`src/rtl/multi_cycle_ctrl_pkg.sv`:
```
// Shared encodings for the multi-cycle controller: FSM states, instruction classes,
// MIPS opcode/funct values, and the pc_src and err output codes.
package multi_cycle_ctrl_pkg;

    typedef enum logic [3:0] {
        ST_IDLE     = 4'd0,
        ST_FETCH    = 4'd1,
        ST_DECODE   = 4'd2,
        ST_EXEC_R   = 4'd3,
        ST_EXEC_I   = 4'd4,
        ST_MEM_ADDR = 4'd5,
        ST_MEM_RD   = 4'd6,
        ST_MEM_WR   = 4'd7,
        ST_WB_REG   = 4'd8,
        ST_WB_MEM   = 4'd9,
        ST_BRANCH   = 4'd10,
        ST_JUMP     = 4'd11,
        ST_HALT     = 4'd12
    } state_t;

    typedef enum logic [3:0] {
        CLS_RTYPE, CLS_ITYPE, CLS_LOAD, CLS_STORE, CLS_BRANCH,
        CLS_JUMP, CLS_JR, CLS_SYSCALL, CLS_ILLEGAL
    } instr_cls_t;

    localparam logic [5:0] OP_RTYPE = 6'h00;
    localparam logic [5:0] OP_J     = 6'h02;
    localparam logic [5:0] OP_JAL   = 6'h03;
    localparam logic [5:0] OP_BEQ   = 6'h04;
    localparam logic [5:0] OP_BNE   = 6'h05;
    localparam logic [5:0] OP_ADDI  = 6'h08;
    localparam logic [5:0] OP_ADDIU = 6'h09;
    localparam logic [5:0] OP_SLTI  = 6'h0A;
    localparam logic [5:0] OP_ANDI  = 6'h0C;
    localparam logic [5:0] OP_ORI   = 6'h0D;
    localparam logic [5:0] OP_LW    = 6'h23;
    localparam logic [5:0] OP_SW    = 6'h2B;

    localparam logic [5:0] FN_SLL     = 6'h00;
    localparam logic [5:0] FN_SRL     = 6'h02;
    localparam logic [5:0] FN_SRA     = 6'h03;
    localparam logic [5:0] FN_JR      = 6'h08;
    localparam logic [5:0] FN_SYSCALL = 6'h0C;
    localparam logic [5:0] FN_ADD     = 6'h20;
    localparam logic [5:0] FN_ADDU    = 6'h21;
    localparam logic [5:0] FN_SUB     = 6'h22;
    localparam logic [5:0] FN_AND     = 6'h24;
    localparam logic [5:0] FN_OR      = 6'h25;
    localparam logic [5:0] FN_NOR     = 6'h27;
    localparam logic [5:0] FN_SLT     = 6'h2A;
    localparam logic [5:0] FN_SLTU    = 6'h2B;

    localparam logic [1:0] PC_SRC_PLUS4  = 2'd0;
    localparam logic [1:0] PC_SRC_BRANCH = 2'd1;
    localparam logic [1:0] PC_SRC_JUMP   = 2'd2;
    localparam logic [1:0] PC_SRC_REG    = 2'd3;

    localparam logic [1:0] ERR_NONE    = 2'd0;
    localparam logic [1:0] ERR_ILLEGAL = 2'd1;
    localparam logic [1:0] ERR_TIMEOUT = 2'd2;

endpackage

```
`src/rtl/mc_decode.sv`:
```
// Combinational opcode/funct classifier; is_bne and is_link refine BRANCH and JUMP.
// Zero latency, no handshake.
module mc_decode
    import multi_cycle_ctrl_pkg::*;
(
    input  logic [5:0] opcode,
    input  logic [5:0] funct,
    output instr_cls_t cls,
    output logic       is_bne,
    output logic       is_link
);

    always_comb begin
        cls     = CLS_ILLEGAL;
        is_bne  = (opcode == OP_BNE);
        is_link = (opcode == OP_JAL);
        case (opcode)
            OP_RTYPE: begin
                case (funct)
                    FN_ADD, FN_ADDU, FN_SUB, FN_AND, FN_OR, FN_NOR,
                    FN_SLT, FN_SLTU, FN_SLL, FN_SRL, FN_SRA: cls = CLS_RTYPE;
                    FN_JR:                                   cls = CLS_JR;
                    FN_SYSCALL:                              cls = CLS_SYSCALL;
                    default:                                 cls = CLS_ILLEGAL;
                endcase
            end
            OP_ADDI, OP_ADDIU, OP_ANDI, OP_ORI, OP_SLTI: cls = CLS_ITYPE;
            OP_LW:                                       cls = CLS_LOAD;
            OP_SW:                                       cls = CLS_STORE;
            OP_BEQ, OP_BNE:                              cls = CLS_BRANCH;
            OP_J, OP_JAL:                                cls = CLS_JUMP;
            default:                                     cls = CLS_ILLEGAL;
        endcase
    end

endmodule

```
`src/rtl/multi_cycle_ctrl.sv`:
```
// Moore control FSM for a multi-cycle MIPS datapath; 3-5 cycles per instruction at zero wait.
// Memory stalls on mem_ready low; MEM_TIMEOUT consecutive low cycles halt with a bus error.
module multi_cycle_ctrl
    import multi_cycle_ctrl_pkg::*;
#(
    parameter int MEM_TIMEOUT = 255
) (
    input  logic       clk,
    input  logic       rst,
    input  logic [5:0] opcode,
    input  logic [5:0] funct,
    input  logic       zero,
    input  logic       mem_ready,
    input  logic       resume,
    output logic       ir_we,
    output logic       pc_we,
    output logic [1:0] pc_src,
    output logic       iord,
    output logic       mem_rd,
    output logic       mem_wr,
    output logic       reg_we,
    output logic       retire,
    output logic       halted,
    output logic [1:0] err,
    output logic [3:0] state
);

    localparam int CW = $clog2(MEM_TIMEOUT + 1);

    state_t     st_q, st_nxt;
    logic [1:0] err_q, err_nxt;
    logic [CW-1:0] wait_cnt;
    instr_cls_t cls, cls_q;
    logic       is_bne, is_link, bne_q, link_q;
    logic       in_wait, timeout;

    mc_decode u_decode (
        .opcode  (opcode),
        .funct   (funct),
        .cls     (cls),
        .is_bne  (is_bne),
        .is_link (is_link)
    );

    assign in_wait = (st_q == ST_FETCH) || (st_q == ST_MEM_RD) || (st_q == ST_MEM_WR);
    // The current low cycle is the MEM_TIMEOUT-th one; a high mem_ready here still completes.
    assign timeout = ~mem_ready && (wait_cnt == CW'(MEM_TIMEOUT - 1));

    always_ff @(posedge clk or posedge rst) begin
        if (rst) begin
            st_q     <= ST_IDLE;
            err_q    <= ERR_NONE;
            wait_cnt <= '0;
            cls_q    <= CLS_ILLEGAL;
            bne_q    <= 1'b0;
            link_q   <= 1'b0;
        end else begin
            st_q     <= st_nxt;
            err_q    <= err_nxt;
            wait_cnt <= (in_wait && st_nxt == st_q) ? wait_cnt + 1'b1 : '0;
            if (st_q == ST_DECODE) begin
                cls_q  <= cls;
                bne_q  <= is_bne;
                link_q <= is_link;
            end
        end
    end

    always_comb begin
        st_nxt  = st_q;
        err_nxt = err_q;
        ir_we   = 1'b0;
        pc_we   = 1'b0;
        pc_src  = PC_SRC_PLUS4;
        iord    = 1'b0;
        mem_rd  = 1'b0;
        mem_wr  = 1'b0;
        reg_we  = 1'b0;
        retire  = 1'b0;
        halted  = 1'b0;
        case (st_q)
            ST_IDLE: st_nxt = ST_FETCH;
            ST_FETCH: begin
                mem_rd = 1'b1;
                if (mem_ready) begin
                    ir_we  = 1'b1;
                    pc_we  = 1'b1;
                    st_nxt = ST_DECODE;
                end else if (timeout) begin
                    st_nxt  = ST_HALT;
                    err_nxt = ERR_TIMEOUT;
                end
            end
            ST_DECODE: begin
                case (cls)
                    CLS_RTYPE:            st_nxt = ST_EXEC_R;
                    CLS_ITYPE:            st_nxt = ST_EXEC_I;
                    CLS_LOAD, CLS_STORE:  st_nxt = ST_MEM_ADDR;
                    CLS_BRANCH:           st_nxt = ST_BRANCH;
                    CLS_JUMP, CLS_JR:     st_nxt = ST_JUMP;
                    CLS_SYSCALL: begin
                        st_nxt  = ST_HALT;
                        err_nxt = ERR_NONE;
                    end
                    default: begin
                        st_nxt  = ST_HALT;
                        err_nxt = ERR_ILLEGAL;
                    end
                endcase
            end
            ST_EXEC_R, ST_EXEC_I: st_nxt = ST_WB_REG;
            ST_MEM_ADDR: st_nxt = (cls_q == CLS_LOAD) ? ST_MEM_RD : ST_MEM_WR;
            ST_MEM_RD: begin
                mem_rd = 1'b1;
                iord   = 1'b1;
                if (mem_ready) begin
                    st_nxt = ST_WB_MEM;
                end else if (timeout) begin
                    st_nxt  = ST_HALT;
                    err_nxt = ERR_TIMEOUT;
                end
            end
            ST_MEM_WR: begin
                mem_wr = 1'b1;
                iord   = 1'b1;
                if (mem_ready) begin
                    retire = 1'b1;
                    st_nxt = ST_FETCH;
                end else if (timeout) begin
                    st_nxt  = ST_HALT;
                    err_nxt = ERR_TIMEOUT;
                end
            end
            ST_WB_REG, ST_WB_MEM: begin
                reg_we = 1'b1;
                retire = 1'b1;
                st_nxt = ST_FETCH;
            end
            ST_BRANCH: begin
                retire = 1'b1;
                pc_src = PC_SRC_BRANCH;
                pc_we  = bne_q ? ~zero : zero;
                st_nxt = ST_FETCH;
            end
            ST_JUMP: begin
                pc_we  = 1'b1;
                retire = 1'b1;
                pc_src = (cls_q == CLS_JR) ? PC_SRC_REG : PC_SRC_JUMP;
                reg_we = link_q;
                st_nxt = ST_FETCH;
            end
            ST_HALT: begin
                halted = 1'b1;
                if (err_q == ERR_NONE && resume)
                    st_nxt = ST_FETCH;
            end
            default: st_nxt = ST_IDLE;
        endcase
    end

    assign err   = err_q;
    assign state = st_q;

endmodule
```
`config.mk`:
```
export PLATFORM = ihp-sg13g2
export DESIGN_NAME = multi_cycle_ctrl
export DESIGN_NICKNAME = d
export VERILOG_FILES = /design/src/rtl/multi_cycle_ctrl_pkg.sv /design/src/rtl/mc_decode.sv /design/src/rtl/multi_cycle_ctrl.sv
export SDC_FILE = /design/constraint.sdc
export NUM_CORES = 1
export LEC_CHECK = 0
export BUFFER_PORTS_ARGS = -buffer_cell sg13g2_buf_1
export CORE_UTILIZATION = 55
export DETAILED_ROUTE_END_ITERATION = 8
export GPL_TIMING_DRIVEN = 1
export HOLD_SLACK_MARGIN = 0.15
export PLACE_DENSITY = 0.86
export SLEW_MARGIN = 30
export SYNTH_ARGS = -nofsm -noshare
export SYNTH_HDL_FRONTEND = slang
export SYNTH_HIERARCHICAL = 1
export SYNTH_SLANG_ARGS = --single-unit
export TNS_END_PERCENT = 10
```
`constraint.sdc`:
```
create_clock -name clk -period 3.72 [get_ports clk]
set_input_delay 0.186 -clock clk [delete_from_list [all_inputs] [get_ports clk]]
set_output_delay 0.186 -clock clk [all_outputs]
set_load 0.01 [all_outputs]
```
`ihp-sg13g2_excerpts/config.mk`:
```
# Some lines of ihp-sg13g2/config.mk
# The design's config.mk overrides what is set with ?=.
export DONT_USE_CELLS += \
sg13g2_lgcp_1 \
sg13g2_sighold \
sg13g2_slgcp_1 \
sg13g2_dfrbp_2
export IO_PLACER_V ?= Metal2
export IO_PLACER_H ?= Metal3
export MIN_ROUTING_LAYER    ?= Metal2
export MAX_ROUTING_LAYER    ?= Metal5
```
`ihp-sg13g2_excerpts/tech.lef`:
```
# Some lines of ihp-sg13g2/lef/sg13g2_tech.lef
LAYER Metal2
  TYPE ROUTING ;
  DIRECTION VERTICAL ;
  PITCH 0.48 ;
  WIDTH 0.20 ;
END Metal2
LAYER Metal3
  TYPE ROUTING ;
  DIRECTION HORIZONTAL ;
  PITCH 0.42 ;
  WIDTH 0.20 ;
END Metal3
LAYER Metal4
  TYPE ROUTING ;
  DIRECTION VERTICAL ;
  PITCH 0.48 ;
  WIDTH 0.20 ;
END Metal4
LAYER Metal5
  TYPE ROUTING ;
  DIRECTION HORIZONTAL ;
  PITCH 0.42 ;
  WIDTH 0.20 ;
END Metal5
# Some lines of ihp-sg13g2/lef/sg13g2_stdcell.lef
SITE CoreSite
  CLASS CORE ;
  SIZE 0.48 BY 3.78 ;
END CoreSite
```
`ihp-sg13g2_excerpts/setRC.tcl`:
```
# Some lines of ihp-sg13g2/setRC.tcl
# Resistance in kohm and capacitance in pF, per um of wire. Final timing uses extracted values instead.
set_layer_rc -layer Metal2 -resistance 2.53519E-03 -capacitance 1.69121E-04
set_layer_rc -layer Metal3 -resistance 1.54329E-03 -capacitance 1.82832E-04
set_layer_rc -layer Metal4 -resistance 6.31424E-04 -capacitance 1.66454E-04
set_layer_rc -layer Metal5 -resistance 6.84051E-04 -capacitance 8.57431E-05
set_wire_rc -signal -resistance 2.07259E-03 -capacitance 1.73072E-04
set_wire_rc -clock -resistance 2.48603E-03 -capacitance 1.44812E-04
```
`ihp-sg13g2_excerpts/cells.lib`:
```
/* Parts of the Liberty data used for synthesis and timing (excerpt, values as in the source). It
   holds, for a selection of cell families, the type with the most instances after synthesis of run
   1. Some cells of the worst setup path after synthesis of run 1 are included. Delay tables are
   given for some arcs of that path. Of an arc's conditions, only those that set its delay on the
   path are kept. Further tables are examples, with their first few index points only. Other cells,
   attributes and tables are omitted. */
/* ihp-sg13g2/lib/sg13g2_stdcell_typ_1p20V_25C.lib */
library (sg13g2_stdcell_typ_1p20V_25C) {
  delay_model : table_lookup;
  capacitive_load_unit (1,pf);
  leakage_power_unit : "1pW";
  time_unit : "1ns";
  voltage_unit : "1V";
  input_threshold_pct_fall : 50;
  input_threshold_pct_rise : 50;
  nom_temperature : 25;
  nom_voltage : 1.2;
  output_threshold_pct_fall : 50;
  output_threshold_pct_rise : 50;
  slew_lower_threshold_pct_fall : 20;
  slew_lower_threshold_pct_rise : 20;
  slew_upper_threshold_pct_fall : 80;
  slew_upper_threshold_pct_rise : 80;
  operating_conditions (sg13g2_stdcell_typ_1p20V_25C) {
    process : 1;
    temperature : 25;
    voltage : 1.2;
  }
  lu_table_template (TIMING_DELAY_7x7ds1) {
    variable_1 : input_net_transition;
    variable_2 : total_output_net_capacitance;
  }
  power_lut_template (passive_POWER_7x1ds1) {
    variable_1 : input_transition_time;
  }
  cell (sg13g2_a221oi_1) {
    area : 14.5152;
    pin (Y) {
      direction : "output";
      function : "!((A1*A2)+(B1*B2)+C1)";
      timing () {
        related_pin : "B2";
        timing_sense : negative_unate;
        timing_type : combinational;
        when : "(A1 * !A2 * B1 * !C1)";
        cell_fall (TIMING_DELAY_7x7ds1) {
          index_1 ("0.0186, 0.0966, 0.174, 0.3294, 0.6408, 1.263, 2.5074");
          index_2 ("0.001, 0.0234, 0.039, 0.0648, 0.108, 0.18, 0.3");
          values ( \
            "0.0498867, 0.144557, 0.208951, 0.315094, 0.492748, 0.787983, 1.27972", \
            "0.0800068, 0.18212, 0.247017, 0.353326, 0.530963, 0.826473, 1.31815", \
            "0.100425, 0.214726, 0.282057, 0.389489, 0.567224, 0.862767, 1.35506", \
            "0.129374, 0.268733, 0.343758, 0.457696, 0.638548, 0.934714, 1.42675", \
            "0.1694, 0.353987, 0.444873, 0.575019, 0.771857, 1.07811, 1.5724", \
            "0.220905, 0.479876, 0.597688, 0.762222, 0.994104, 1.3355, 1.85523", \
            "0.286116, 0.650508, 0.818112, 1.03769, 1.33628, 1.75066, 2.34459" \
          );
        }
      }
    }
    pin (A1) {
      direction : "input";
      capacitance : 0.00296655;
    }
    pin (A2) {
      direction : "input";
      capacitance : 0.00300247;
    }
    pin (B1) {
      direction : "input";
      capacitance : 0.00292453;
    }
    pin (B2) {
      direction : "input";
      capacitance : 0.00302059;
    }
    pin (C1) {
      direction : "input";
      capacitance : 0.0028559;
    }
  }
  cell (sg13g2_dfrbpq_1) {
    area : 48.9888;
    cell_leakage_power : 510.516;
    pin (Q) {
      direction : "output";
      function : "IQ";
    }
    pin (CLK) {
      direction : "input";
      capacitance : 0.00276968;
      internal_power () {
        rise_power (passive_POWER_7x1ds1) {
          index_1 ("0.0186, 0.0966, 0.174");
          values ( \
            "0.0110468, 0.0106605, 0.0106869" \
          );
        }
      }
    }
    pin (D) {
      direction : "input";
      capacitance : 0.00141962;
    }
    pin (RESET_B) {
      direction : "input";
      capacitance : 0.00508666;
    }
    ff (IQ,IQN) {
      clear : "RESET_B'";
      clocked_on : "CLK";
      next_state : "D";
    }
  }
  cell (sg13g2_inv_1) {
    area : 5.4432;
    cell_leakage_power : 63.0032;
    pin (Y) {
      direction : "output";
      function : "!(A)";
    }
    pin (A) {
      direction : "input";
      capacitance : 0.00286745;
    }
  }
  cell (sg13g2_nand2b_1) {
    area : 9.072;
    cell_leakage_power : 128.618;
    pin (Y) {
      direction : "output";
      function : "!(!A_N*B)";
    }
    pin (A_N) {
      direction : "input";
      capacitance : 0.00224218;
    }
    pin (B) {
      direction : "input";
      capacitance : 0.00302537;
    }
  }
  cell (sg13g2_nand3b_1) {
    area : 12.7008;
    pin (Y) {
      direction : "output";
      function : "!(!A_N*B*C)";
      timing () {
        related_pin : "A_N";
        timing_sense : positive_unate;
        timing_type : combinational;
        cell_fall (TIMING_DELAY_7x7ds1) {
          index_1 ("0.0186, 0.0966, 0.174, 0.3294, 0.6408, 1.263, 2.5074");
          index_2 ("0.001, 0.0234, 0.039, 0.0648, 0.108, 0.18, 0.3");
          values ( \
            "0.0761481, 0.214057, 0.307378, 0.461502, 0.71923, 1.14883, 1.86472", \
            "0.107709, 0.245637, 0.339225, 0.493611, 0.751407, 1.18122, 1.89755", \
            "0.127132, 0.265134, 0.35891, 0.513288, 0.772956, 1.2013, 1.91731", \
            "0.155041, 0.292877, 0.386609, 0.541097, 0.799201, 1.22905, 1.94541", \
            "0.192686, 0.330485, 0.424028, 0.578499, 0.836764, 1.26663, 1.98261", \
            "0.239366, 0.381156, 0.473999, 0.627672, 0.88559, 1.31557, 2.03175", \
            "0.293573, 0.447047, 0.540555, 0.693723, 0.950757, 1.38022, 2.09688" \
          );
        }
      }
    }
    pin (A_N) {
      direction : "input";
      capacitance : 0.00222256;
    }
    pin (B) {
      direction : "input";
      capacitance : 0.00297309;
    }
    pin (C) {
      direction : "input";
      capacitance : 0.00298984;
    }
  }
  cell (sg13g2_nor4_2) {
    area : 21.7728;
    pin (Y) {
      direction : "output";
      function : "!(A+B+C+D)";
      timing () {
        related_pin : "C";
        timing_sense : negative_unate;
        timing_type : combinational;
        cell_rise (TIMING_DELAY_7x7ds1) {
          index_1 ("0.0186, 0.0966, 0.174, 0.3294, 0.6408, 1.263, 2.5074");
          index_2 ("0.001, 0.0468, 0.078, 0.1296, 0.216, 0.36, 0.6");
          values ( \
            "0.0914896, 0.366506, 0.550948, 0.855455, 1.36546, 2.2153, 3.6316", \
            "0.115165, 0.392629, 0.577629, 0.883228, 1.39341, 2.24354, 3.6603", \
            "0.13108, 0.416917, 0.602156, 0.908036, 1.41844, 2.26848, 3.6865", \
            "0.153907, 0.466131, 0.653109, 0.959166, 1.47017, 2.32141, 3.73868", \
            "0.184139, 0.555214, 0.753106, 1.06475, 1.57717, 2.42881, 3.84633", \
            "0.230443, 0.693614, 0.92144, 1.25852, 1.78741, 2.64101, 4.05772", \
            "0.308915, 0.898428, 1.17894, 1.57503, 2.16212, 3.05847, 4.48963" \
          );
        }
      }
    }
    pin (A) {
      direction : "input";
      capacitance : 0.00575888;
    }
    pin (B) {
      direction : "input";
      capacitance : 0.00571716;
    }
    pin (C) {
      direction : "input";
      capacitance : 0.00567206;
    }
    pin (D) {
      direction : "input";
      capacitance : 0.00553397;
    }
  }
}
```
==> Word-level counts from Yosys, hierarchy flattened <==
Memory sizes are Yosys's and may differ from the RTL's.
Cells that the tools add are included.
{ "totals": {"ff_bits": 20, "romBits": 256, "input_bits": 17, "output_inout_bits": 16, "wordCells": 97, "mem_count": 1} }
{ "mem_list": {"columns": ["memory", "words", "width", "read_ports", "rd_ports_with_merged_regs", "wr", "line_no", "text"], "rows": [
  ["(no name shown)", 64, 4, 1, 0, 0, "mc_decode.sv:19", "case (funct)"]
]} }
{ "classes": {"addsub": 1, "eq_ne": 37, "mux": 26, "n_bitwise": 2, "reduce_logical": 24} }
{ "ops": {"columns": ["operator", "n"], "rows": [
  ["$eq A4 B3 Y1 const B", 9],
  ["$pmux W4 S8", 1],
  ["$eq A6 B4 Y1 const B", 5],
  ["$pmux W4 S6", 1],
  ["$eq A4 B2 Y1 const B", 5],
  ["$eq A4 B4 Y1 const B", 5],
  ["$mux W4", 5],
  ["$pmux W4 S5", 1],
  ["$reduce_or A2 Y1", 8],
  ["$eq A6 B2 Y1 const B", 2],
  ["$eq A6 B3 Y1 const B", 2],
  ["$eq A6 B6 Y1 const B", 2],
  ["$pmux W2 S2", 3],
  ["$reduce_or A5 Y1", 2],
  ["$mux W1", 9],
  ["$add A8 B1 Y8 const B", 1],
  ["$eq A4 B1 Y1 const B", 2],
  ["$eq A8 B8 Y1 const B", 1],
  ["$logic_not A4 Y1", 2],
  ["$mux W8", 1],
  ["$reduce_or A7 Y1", 1],
  ["$logic_not A6 Y1", 1],
  ["$eq A4 B4 Y1", 1],
  ["$mux W2", 2],
  ["12 further kinds", 18]
]} }

==> Longest topological paths before layout <==
Gate-level depths: netlist of run 1.
{ "depth": {"ltp_word": 10, "ltp_mapped": 10, "mapped_depth_nobuf": 9} }

==> Modules after synthesis <==
Netlist of run 1, hierarchy kept.
{ "by_module_without_submodules": {"columns": ["module", "n_inst", "cells_each", "area_per_inst_um2", "seq_area_each_um2"], "rows": [
  ["multi_cycle_ctrl", 1, 140, 2209.9, 979.8],
  ["mc_decode", 1, 44, 455.4, 0.0]
]} }

==> Least setup slack after synthesis of run 1 <==
No wires, ideal clock.
{ "synth_path": {"path_type": "input to register", "startpoint": "input port funct[3]", "endpoint": "register wait_cnt[4]", "setup_time_ps": 120, "arrival_ps": 1365, "required_ps": 3600, "slack_ps": 2235, "stages": 9, "path_buffers": 1, "cell_sequence": "mux2_1 a221oi_1 nand2b_1 nand4_1 nor4_2 a221oi_1 nand3b_1 buf_8 nor2_2"} }
{ "synth_via": {"elab_chain_cells": 9, "word_cells_on_any_way": 16, "cone_classes": "eq/ne: 7; mux: 4; reduce/logical: 4; memory: 1"} }
{ "synth_rtl": {"columns": ["element", "line_no", "text"], "rows": [
  ["start, declared", "multi_cycle_ctrl.sv:11", "input logic [5:0] funct,"],
  ["$mem_v2 Z64 W4 (*)", null, null],
  ["$pmux W4 S6 (*)", "mc_decode.sv:17", "case (opcode)"],
  ["named net cls[3]", "multi_cycle_ctrl.sv:33", "instr_cls_t cls, cls_q;"],
  ["$eq A4 B3 Y1 / $eq A4 B2 Y1 (equally long branches)", "multi_cycle_ctrl.sv:95", "case (cls)"],
  ["$reduce_or A2 Y1", null, null],
  ["$pmux W4 S5 (*)", "multi_cycle_ctrl.sv:95", null],
  ["$pmux W4 S8 (*)", "multi_cycle_ctrl.sv:81", "case (st_q)"],
  ["$eq A4 B4 Y1 (*)", "multi_cycle_ctrl.sv:60", "wait_cnt <= (in_wait && st_nxt == st_q) ? wait_cnt + 1'b1 : '0;"],
  ["$logic_and A1 B1 Y1 (*)", "multi_cycle_ctrl.sv:60", null],
  ["$mux W8 (*)", "multi_cycle_ctrl.sv:60", null],
  ["end signal, assigned", "multi_cycle_ctrl.sv:60", null],
  ["end, declared", "multi_cycle_ctrl.sv:32", "logic [CW-1:0] wait_cnt;"]
]} }
The timed path passes the listed nets; every way through them passes the cells marked *.
A chain may end at the register's enable or synchronous reset.

==> Worst setup path in the final report of run 1 <==
{ "layout_path": {"startpoint": "input port funct[3]", "endpoint": "register wait_cnt[1]"} }
The elaborated chain is that of the path after synthesis.

==> The excerpt's cells in the synthesized netlist of run 1 <==
{ "synth_cell_usage": {"columns": ["lib_cell", "n", "total_area_um2"], "rows": [
  ["dfrbpq_1", 20, 979.8],
  ["nand2b_1", 15, 136.1],
  ["inv_1", 15, 81.6],
  ["nand3b_1", 4, 50.8],
  ["nor4_2", 3, 65.3],
  ["a221oi_1", 3, 43.5],
  ["other types (27)", 124, 1308.1],
  ["all cells", 184, 2665.2]
]} }

==> Slew, load and delay along the worst setup path after synthesis of run 1 <==
No wires, ideal clock.
{ "synth_launch": {"path_type": "input to register", "port_arrival_ns": 0.1860} }
{ "synth_arcs": {"columns": ["lib_cell", "arc", "edge_in_out", "in_slew_ns", "load_pF", "cell_delay_ns"], "rows": [
  ["mux2_1", "S to X", "rise to fall", 0.0000, 0.0030, 0.1364],
  ["a221oi_1", "A2 to Y", "fall to rise", 0.0346, 0.0023, 0.1362],
  ["nand2b_1", "A_N to Y", "rise to rise", 0.0984, 0.0031, 0.0922],
  ["nand4_1", "C to Y", "rise to fall", 0.0308, 0.0157, 0.2007],
  ["nor4_2", "C to Y", "fall to rise", 0.2084, 0.0114, 0.2020],
  ["a221oi_1", "B2 to Y", "rise to fall", 0.1731, 0.0022, 0.1063],
  ["nand3b_1", "A_N to Y", "fall to fall", 0.0702, 0.0084, 0.1428],
  ["buf_8", "A to X", "fall to fall", 0.0986, 0.0460, 0.1170],
  ["nor2_2", "A to Y", "fall to rise", 0.0350, 0.0014, 0.0456]
]} }
{ "synth_path_end": {"arrival_ns": 1.3652, "required_ns": 3.5999, "slack_ns": 2.2347} }

==> impl_metrics.json, run 1 <==
{
  "outcome": "finished clean",
  "synth_mux_area_share_pct": 4.765,
  "drc": 0,
  "start_kind": "input pin",
  "synth-xor-area-share_pct": 4.357,
  "grt_max_degree": 9,
  "fin_tns_setup_ns": 0,
  "synth_warnings": 4,
  "gp_congestion": 0.4931,
  "diodes": 0,
  "synth_top_area_share_pct": 36.76,
  "hold_viol": 0,
  "numCtsBuffers": 5,
  "final_common_cell": "buf_1",
  "pwr-share-seq_pct": 56.2,
  "reg2regPathDepth": 6,
  "switching_power_uw": 209.2,
  "gr-total-overflow": 0,
  "utilization_pct": 61.54,
  "worstPathRequired_ns": 3.78,
  "grt_usage_pct": 6.342,
  "dieArea_um2": 10940,
  "cp_max_fo": 8,
  "first_pass_iters": 4,
  "post-route-period-util_pct": 49.70,
  "path_class": "input pin to register",
  "drt_iter0_drc": 108,
  "syn_inst": 184,
  "cts_resized": 0,
  "synth-seq-area-share_pct": 36.76,
  "switching_share_pct": 29.79,
  "critPathArrivalTime_ns": 1.90,
  "yosysUniqueCellTypes": 33,
  "h-tree-depth": 2,
  "relSlewSlack_pct": 81.89,
  "post-route-min-period_ns": 1.849,
  "synth_top_area_cell": "dfrbpq_1",
  "synth-seq-cells": 20,
  "drv_slew": 0,
  "power_density_nw_per_um2": 242.6,
  "dp_hpwl_mm": 3.792,
  "intPower_uw": 492.9,
  "reg2reg_slack_ns": 2.29,
  "wl_mm": 4.617,
  "layout_common_cells": "buf_1, dfrbpq_1, nand2b_1, inv_1, nand2_1",
  "placedCellCount": 218,
  "netlist_area_um2": 2665,
  "die_h_um": 104.6,
  "coreArea_um2": 4703,
  "grt_pass1_wl_mm": 7.632,
  "grt_use_metal2_pct": 17.60,
  "skew_ns": 0.009831,
  "r2r_end": "wait_cnt[1]$_DFF_PP0_",
  "final-instance-count-excl-fill": 223,
  "endpoint_kind": "register",
  "top_usage_layer": "Metal2",
  "tightest_slew_ns": 0.4540,
  "rsz0062_at_grt": "no",
  "ir_drop_mv": 1.945,
  "port_buffers": 32,
  "clkPwrFrac_pct": 9.8,
  "row_count": 18,
  "dpl_cell_area_um2": 2849,
  "grt_util_metal3_pct": 8.923,
  "syn_to_final_growth_pct": 8.577,
  "synthSimpleGateAreaFrac_pct": 36.90,
  "wl_per_cell_um": 20.70,
  "initial_utilization_pct": 56.67,
  "cap_violations": 0,
  "io_pins": 33,
  "drv_fanout": 0,
  "cts_tree": "built",
  "nWellTaps": 0,
  "metal4_usage_pct": 0,
  "clock-root-buffer": "buf_2",
  "antenna_left": 0,
  "finalSetupViolCount": 0,
  "via_count": 1319,
  "fin_area_um2": 2894,
  "clock_sinks": 20,
  "pwr-share-comb_pct": 34.0,
  "grt_pass1_vias": 1322,
  "postCtsHoldBufs": 0,
  "clockBufferDepth": 2,
  "viasPerCell": 5.915,
  "synth_comb_area_leader": "simple AND/OR/NAND/NOR gates",
  "yosys-top-cells-area": "dfrbpq_1, nand2b_1, mux2_1",
  "cts_setup_buffers": 0,
  "die_w_um": 104.6,
  "cts.clk_slew.worst_paths_ns": 0.05,
  "hold_path_class": "input pin to asynchronous set/reset pin",
  "rr_startpoint": "state[1]$_DFF_PP0_",
  "nets": 242,
  "drive_above_1_share_pct": 8.969,
  "clk_latency_ns": 0.19,
  "syn_nets": 201,
  "synth_compound_area_share_pct": 10.14,
  "antenna_found_initial": 0,
  "syn_area_per_cell_um2": 14.49,
  "p_leak_nw": 119.2,
  "max_freq_mhz": 540.9
}
## power by group through the flow
stage	clock (mW)	sequential, mW	combinational (mW)
after floorplan	0	0.398	0.193
after global placement	0	0.398	0.238
after detailed placement	0	0.399	0.239
after CTS	0.0718	0.394	0.240
after global routing	0.0798	0.400	0.267
final	0.0690	0.395	0.238
## metrics by stage
step	total power [mW]	setup slack [ns]	hold WS (ns)
4_1_cts	0.7062	1.896	0.2866
3_5_place_dp	0.6382	1.688	0.2998
5_1_grt	0.7463	1.722	0.2777
3_3_place_gp	0.6366	1.791	0.2957
6_report	0.7022	1.871	0.2900
2_1_floorplan	0.5911	2.235	0.2758
## registers in the layout, indices dropped and copies added, names as in the netlist
signal,flops
bne_q,1
err,2
cls_q,4
state,4
link_q,1
wait_cnt,8
## worst max-delay path, cell delays in order
cell and delay [ns]:
buf_1 0.10, mux2_1 0.18, a221oi_1 0.15, nand2b_1 0.10, nand4_1 0.28, nor4_2 0.25, a221oi_1 0.12, nand3b_1 0.42
nor2_2 0.11
## synthesized netlist by cell type, drive strengths merged
library cell / count
a21oi: 12
nand4: 5
inv: 15
nand3b: 4
a21o: 1
xnor2: 3
nand2b: 16
or2: 3
buf: 6
nor2b: 5
a221oi: 3
nand2: 15
mux2: 7
a22oi: 3
dfrbpq: 20
or3: 2
nor4: 5
o21ai: 8
nand3: 11
nor2: 19
and3: 1
nor3: 12
or4: 1
xor2: 5
and2: 2
## cell families (layout without fill, tap and decap cells)
kind of cell	Yosys count	after routing
xor+xnor	8	8
flops	20	20
simple gates	101	101
buf+inv	21	60
compound gates	27	27
mux	7	7
## cell type report
cell class / instances / area [um2]
timing repair buffer: 40 / 290.3
fill: 283 / 1809
inverter: 15 / 81.65
clock buffer: 5 / 45.36
multi-input combinational: 143 / 1497
sequential: 20 / 979.8
## how the worst max path moves through the flow
stage          depth (start not counted)                     to      start  slack [ns]
2_1_floorplan                          9  wait_cnt[4]$_DFF_PP0_   funct[3]        2.23
3_3_place_gp                           9  wait_cnt[5]$_DFF_PP0_   funct[3]        1.79
3_5_place_dp                           9  wait_cnt[1]$_DFF_PP0_   funct[3]        1.69
4_1_cts                                9  wait_cnt[1]$_DFF_PP0_   funct[3]        1.90
5_1_grt                               10  wait_cnt[2]$_DFF_PP0_  opcode[1]        1.72
6_report                               9  wait_cnt[1]$_DFF_PP0_   funct[3]        1.87
## metal layers
metal	wire length (um)	vias up
Metal4	130	0
Metal3	1882	25
Metal1	-	729
Metal2	2604	565
Metal5	0	-
Power figures use the tool's default switching activity.
==> inputs of run 2 (changes only) <==
==> constraint.sdc (replaced) <==
create_clock -name clk -period 1.75 [get_ports clk]
set_input_delay 0.0875 -clock clk [delete_from_list [all_inputs] [get_ports clk]]
set_output_delay 0.0875 -clock clk [all_outputs]
set_load 0.01 [all_outputs]
==> impl_metrics.json, run 2 (synthesized netlist as in run 1, its figures left out) <==
{
  "outcome": "finished clean",
  "start_kind": "input pin",
  "hold_path_class": "input pin to asynchronous set/reset pin",
  "cts_tree": "built",
  "clock-root-buffer": "buf_2",
  "gr-total-overflow": 0,
  "largest_register_ffs": 8,
  "final_common_cell": "buf_1",
  "postCtsHoldBufs": 0,
  "grt_pass1_vias": 1361,
  "drc": 0,
  "cap_violations": 0,
  "cts_resized": 0,
  "wl_mm": 4.830,
  "skew_ns": 0.01711,
  "initial_utilization_pct": 56.67,
  "hold_viol": 0,
  "cp_top_family": "simple AND/OR/NAND/NOR gates",
  "coreArea_um2": 4703,
  "finalSetupViolCount": 0,
  "clock_sinks": 20,
  "cp.buffers_inverters": 2,
  "die_h_um": 104.6,
  "wl_per_cell_um": 21.47,
  "slowest_delay_ns": 0.23,
  "drt_iter0_drc": 87,
  "endpoint_kind": "register",
  "cts.clk_slew.worst_paths_ns": 0.06,
  "path_cells": "buf_1, or3_2, nor4_2, nand4_1, nand3_1, a21oi_1, a221oi_1, nand3b_1, buf_2, nor2_2",
  "crit_cells": 10,
  "largest-register": "wait_cnt",
  "p_leak_nw": 119.8,
  "nWellTaps": 0,
  "path_class": "input pin to register",
  "crit_start": "opcode[5]",
  "drive_above_1_share_pct": 9.333,
  "critPathSlowestCell": "or3_2",
  "drv_fanout": 0,
  "io_pins": 33,
  "worstPathRequired_ns": 1.82,
  "post-route-min-period_ns": 1.436,
  "reg2reg_slack_ns": 0.51,
  "nFillCells": 266,
  "die_w_um": 104.6,
  "multiInputGateArea_um2": 1497,
  "layout_common_cells": "buf_1, dfrbpq_1, nand2b_1, inv_1, nand2_1",
  "fin_tns_setup_ns": 0,
  "hold-worst-slack_ns": 0.1887,
  "ir_drop_mv": 4.179,
  "tightest_slew_ns": 0.2631,
  "rsz0062_at_grt": "no",
  "row_count": 18,
  "grt_pass1_wl_mm": 8.078,
  "top_usage_layer": "Metal2",
  "grt_max_degree": 9,
  "via_count": 1349,
  "grt_util_metal3_pct": 9.561,
  "drv_slew": 0,
  "first_pass_iters": 4,
  "post-route-period-util_pct": 82.04,
  "relSlewSlack_pct": 89.51,
  "syn_to_final_growth_pct": 9.190,
  "port_buffers": 32,
  "nets": 244,
  "antenna_left": 0,
  "grt_use_metal2_pct": 18.01,
  "gp_congestion": 0.4993,
  "metal4_usage_pct": 0.04513,
  "reg2regPathDepth": 6,
  "clk_latency_ns": 0.20,
  "numCtsBuffers": 5,
  "fin_area_um2": 2910,
  "critPathArrivalTime_ns": 1.51,
  "fin_total_pwr_mw": 1.513,
  "power_density_nw_per_um2": 519.7,
  "cts_setup_buffers": 0,
  "ff_latch_area_um2": 979.8,
  "grt_usage_pct": 6.633,
  "clockBufferDepth": 2,
  "dieArea_um2": 10940,
  "r2r_end": "wait_cnt[2]$_DFF_PP0_",
  "dp_hpwl_mm": 3.954,
  "viasPerCell": 5.996,
  "cp-endpoint": "wait_cnt[2]$_DFF_PP0_",
  "h-tree-depth": 2,
  "cp_max_fo": 8,
  "rr_startpoint": "state[3]$_DFF_PP0_",
  "antenna_found_initial": 0,
  "max_freq_mhz": 696.5,
  "dpl_cell_area_um2": 2865,
  "diodes": 0
}
==> run 2: cell types whose count changed in the layout (fill, tap and decap cells not counted), sizes merged <==
| cell | change |
|---|---|
| buf | +2 |
==> run 2: where the power goes <==
group | total, mW | internal (mW) | switching [mW]
registers | 0.848 | 0.775 | 0.0736
logic | 0.512 | 0.219 | 0.293
clock network | 0.153 | 0.0569 | 0.0955
total | 1.51 | 1.05 | 0.462
==> run 2: layout make-up <==
cell class                      instances  area share, %
Multi-Input combinational cell        143          51.43
Sequential cell                        20          33.67
Timing Repair Buffer                   42          10.54
Inverter                               15          2.805
Clock buffer                            5          1.559
==> run 2: how the worst min path moves through the flow <==
stage,endpoint,from,cells after the start,slack (ns)
finish,wait_cnt[7]$_DFF_PP0_,rst,2,0.19
global route,state[1]$_DFF_PP0_,rst,2,0.19
CTS,wait_cnt[0]$_DFF_PP0_,rst,2,0.19
detailed placement,err[1]$_DFFE_PP0P_,err[1]$_DFFE_PP0P_,2,0.30
global placement,cls_q[3]$_DFFE_PP1P_,cls_q[3]$_DFFE_PP1P_,2,0.29
floorplan,link_q$_DFFE_PP0P_,opcode[2],2,0.25
==> run 2: through the flow <==
step           cells  util [%]  worst slack, ns
2_1_floorplan    184         -           0.3632
3_3_place_gp     220     60.92           0.1842
3_5_place_dp     220     60.92           0.1455
4_1_cts          225     61.88           0.3474
5_1_grt          225     61.88           0.1875
6_report         225     61.88           0.3143
==> run 2: per-layer routing <==
| layer | part of all wire [%] | routed length (um) |
|---|---|---|
| Metal3 | 40 | 1922 |
| Metal2 | 57 | 2751 |
| Metal5 | 0.083 | 4 |
| Metal4 | 3.1 | 151 |
==> inputs of run 3 (changes only) <==
--- a/config.mk
+++ b/config.mk
@@ -6,11 +6,11 @@
 export NUM_CORES = 1
 export LEC_CHECK = 0
 export BUFFER_PORTS_ARGS = -buffer_cell sg13g2_buf_1
-export CORE_UTILIZATION = 55
+export CORE_UTILIZATION = 51
 export DETAILED_ROUTE_END_ITERATION = 8
 export GPL_TIMING_DRIVEN = 1
 export HOLD_SLACK_MARGIN = 0.15
-export PLACE_DENSITY = 0.86
+export PLACE_DENSITY = 0.84
 export SLEW_MARGIN = 30
 export SYNTH_ARGS = -nofsm -noshare
 export SYNTH_HDL_FRONTEND = slang
==> constraint.sdc (replaced) <==
create_clock -name clk -period 1.2 [get_ports clk]
set_input_delay 0.06 -clock clk [delete_from_list [all_inputs] [get_ports clk]]
set_output_delay 0.06 -clock clk [all_outputs]
set_load 0.01 [all_outputs]
==> impl_metrics.json, run 3 (synthesized netlist as in run 1, its figures left out) <==
{
  "slowest_delay_ns": 0.19,
  "largest_register_ffs": 8,
  "grt_pass1_wl_mm": 9.079,
  "dp_slack_ns": -0.2228,
  "numCtsBuffers": 5,
  "drive_above_1_share_pct": 12.40,
  "p_leak_nw": 118.8,
  "cap_violations": 0,
  "rr_startpoint": "state[2]$_DFF_PP0_",
  "antenna_left": 0,
  "outcome": "finished, violations left",
  "row_count": 18,
  "antenna_found_initial": 0,
  "grt_max_degree": 9,
  "r2r_end": "wait_cnt[3]$_DFF_PP0_",
  "max_freq_mhz": 817.5,
  "tightest_slew_ns": 0.2299,
  "initial_utilization_pct": 54.41,
  "final-instance-count-excl-fill": 258,
  "cp_common_cell": "buf_8",
  "post-route-min-period_ns": 1.223,
  "diodes": 0,
  "relSlewSlack_pct": 90.83,
  "clk_latency_ns": 0.19,
  "wl_per_cell_um": 21.93,
  "clock_sinks": 20,
  "fin_total_pwr_mw": 2.397,
  "nets": 277,
  "grt_util_metal3_pct": 10.38,
  "dp_hpwl_mm": 4.455,
  "finalSetupViolCount": 8,
  "largest-register": "wait_cnt",
  "clockBufferDepth": 2,
  "syn_to_final_growth_pct": 24.85,
  "grt_pass1_vias": 1558,
  "worstPathRequired_ns": 1.27,
  "endpoint_kind": "register",
  "path_class": "input pin to register",
  "via_count": 1522,
  "dieArea_um2": 11510,
  "finalWorstSetupSlack_ns": -0.02319,
  "cts_setup_buffers": 0,
  "layout_common_cells": "buf_1, dfrbpq_1, nand2b_1, inv_1, nand2_1",
  "hold-worst-slack_ns": 0.1766,
  "reg2reg_slack_ns": 0.09,
  "h-tree-depth": 2,
  "reg2regPathDepth": 6,
  "drc": 0,
  "critPathArrivalTime_ns": 1.29,
  "cts.clk_slew.worst_paths_ns": 0.04,
  "wl_mm": 5.659,
  "viasPerCell": 5.899,
  "grt_use_metal2_pct": 19.12,
  "die_w_um": 107.3,
  "drv_slew": 0,
  "drt_iter0_drc": 102,
  "nWellTaps": 0,
  "gp_congestion": 0.5349,
  "top_usage_layer": "Metal2",
  "placedCellCount": 253,
  "hold_path_class": "input pin to asynchronous set/reset pin",
  "first_pass_iters": 4,
  "crit_start": "funct[0]",
  "port_buffers": 32,
  "power_density_nw_per_um2": 720.4,
  "coreArea_um2": 4899,
  "path_cells": "buf_8, buf_2, nor2b_2, mux2_1, nand3_1, nand4_1, nor4_2, a221oi_1, nand3b_1, buf_8, nor2_2",
  "start_kind": "input pin",
  "drv_fanout": 0,
  "gr-total-overflow": 0,
  "critPathSlowestCell": "nand4_1",
  "io_pins": 33,
  "rsz0062_at_grt": "yes",
  "clock-root-buffer": "buf_4",
  "failed_checks": "negative setup slack",
  "ir_drop_mv": 6.085,
  "hold_viol": 0,
  "metal4_usage_pct": 0.3407,
  "final_common_cell": "buf_1",
  "nFillCells": 237,
  "grt_usage_pct": 7.181,
  "cp_max_fo": 8,
  "skew_ns": 0.005668,
  "cts_tree": "built",
  "die_h_um": 107.3,
  "post-route-period-util_pct": 101.9
}
[run 3: area by class of cell]
type	count	area (um2)	area share (%)
clock buffer	5	72.58	2.181
inverter	15	81.65	2.454
multi-input combinational	143	1519	45.64
sequential	20	979.8	29.44
timing repair buffer	75	675.0	20.28
[run 3: metal layers]
layer   vias up  wire (um)
Metal1      802          -
Metal2      657       3120
Metal3       63       2239
Metal4        0        298
Metal5        -          0
[run 3: how the worst max path moves through the flow]
stage,slack (ns),cells after the start,endpoint
2_1_floorplan,-0.09,9,wait_cnt[0]$_DFF_PP0_
3_3_place_gp,-0.19,11,wait_cnt[3]$_DFF_PP0_
3_5_place_dp,-0.22,11,wait_cnt[3]$_DFF_PP0_
4_1_cts,-0.005,11,wait_cnt[3]$_DFF_PP0_
5_1_grt,-0.17,11,wait_cnt[3]$_DFF_PP0_
6_report,-0.02,11,wait_cnt[3]$_DFF_PP0_
[run 3: repair_timing]
action | 4_1_cts | 5_1_grt
endpoints found under the setup margin | 8 | 14
hold buffers | 0 | 0
endpoints found under the hold margin | 0 | 0
pin swaps | 1 | 0
gates resized for setup | 11 | 6
[run 3: per-stage QoR]
stage                     area, um2  util (%)   TNS (ns)
after floorplan                2665         -    -0.6912
after global placement         3119     63.67     -1.913
after detailed placement       3119     63.67     -2.257
after CTS                      3259     66.52  -0.004637
after global routing           3328     67.93     -1.377
final                          3328     67.93    -0.1082
[run 3: power breakdown]
part	internal (mW)	total [mW]	switching, mW
clock network	0.153	0.296	0.143
registers	1.13	1.24	0.104
logic	0.396	0.862	0.466
total	1.68	2.40	0.713
[run 3: critical path, delay by kind of cell]
kind	cells	cell delay, ns
AOI/OAI and AO/OA	1	0.11
and+or+nand+nor	6	0.71
buffers and inverters	3	0.24
muxes	1	0.17
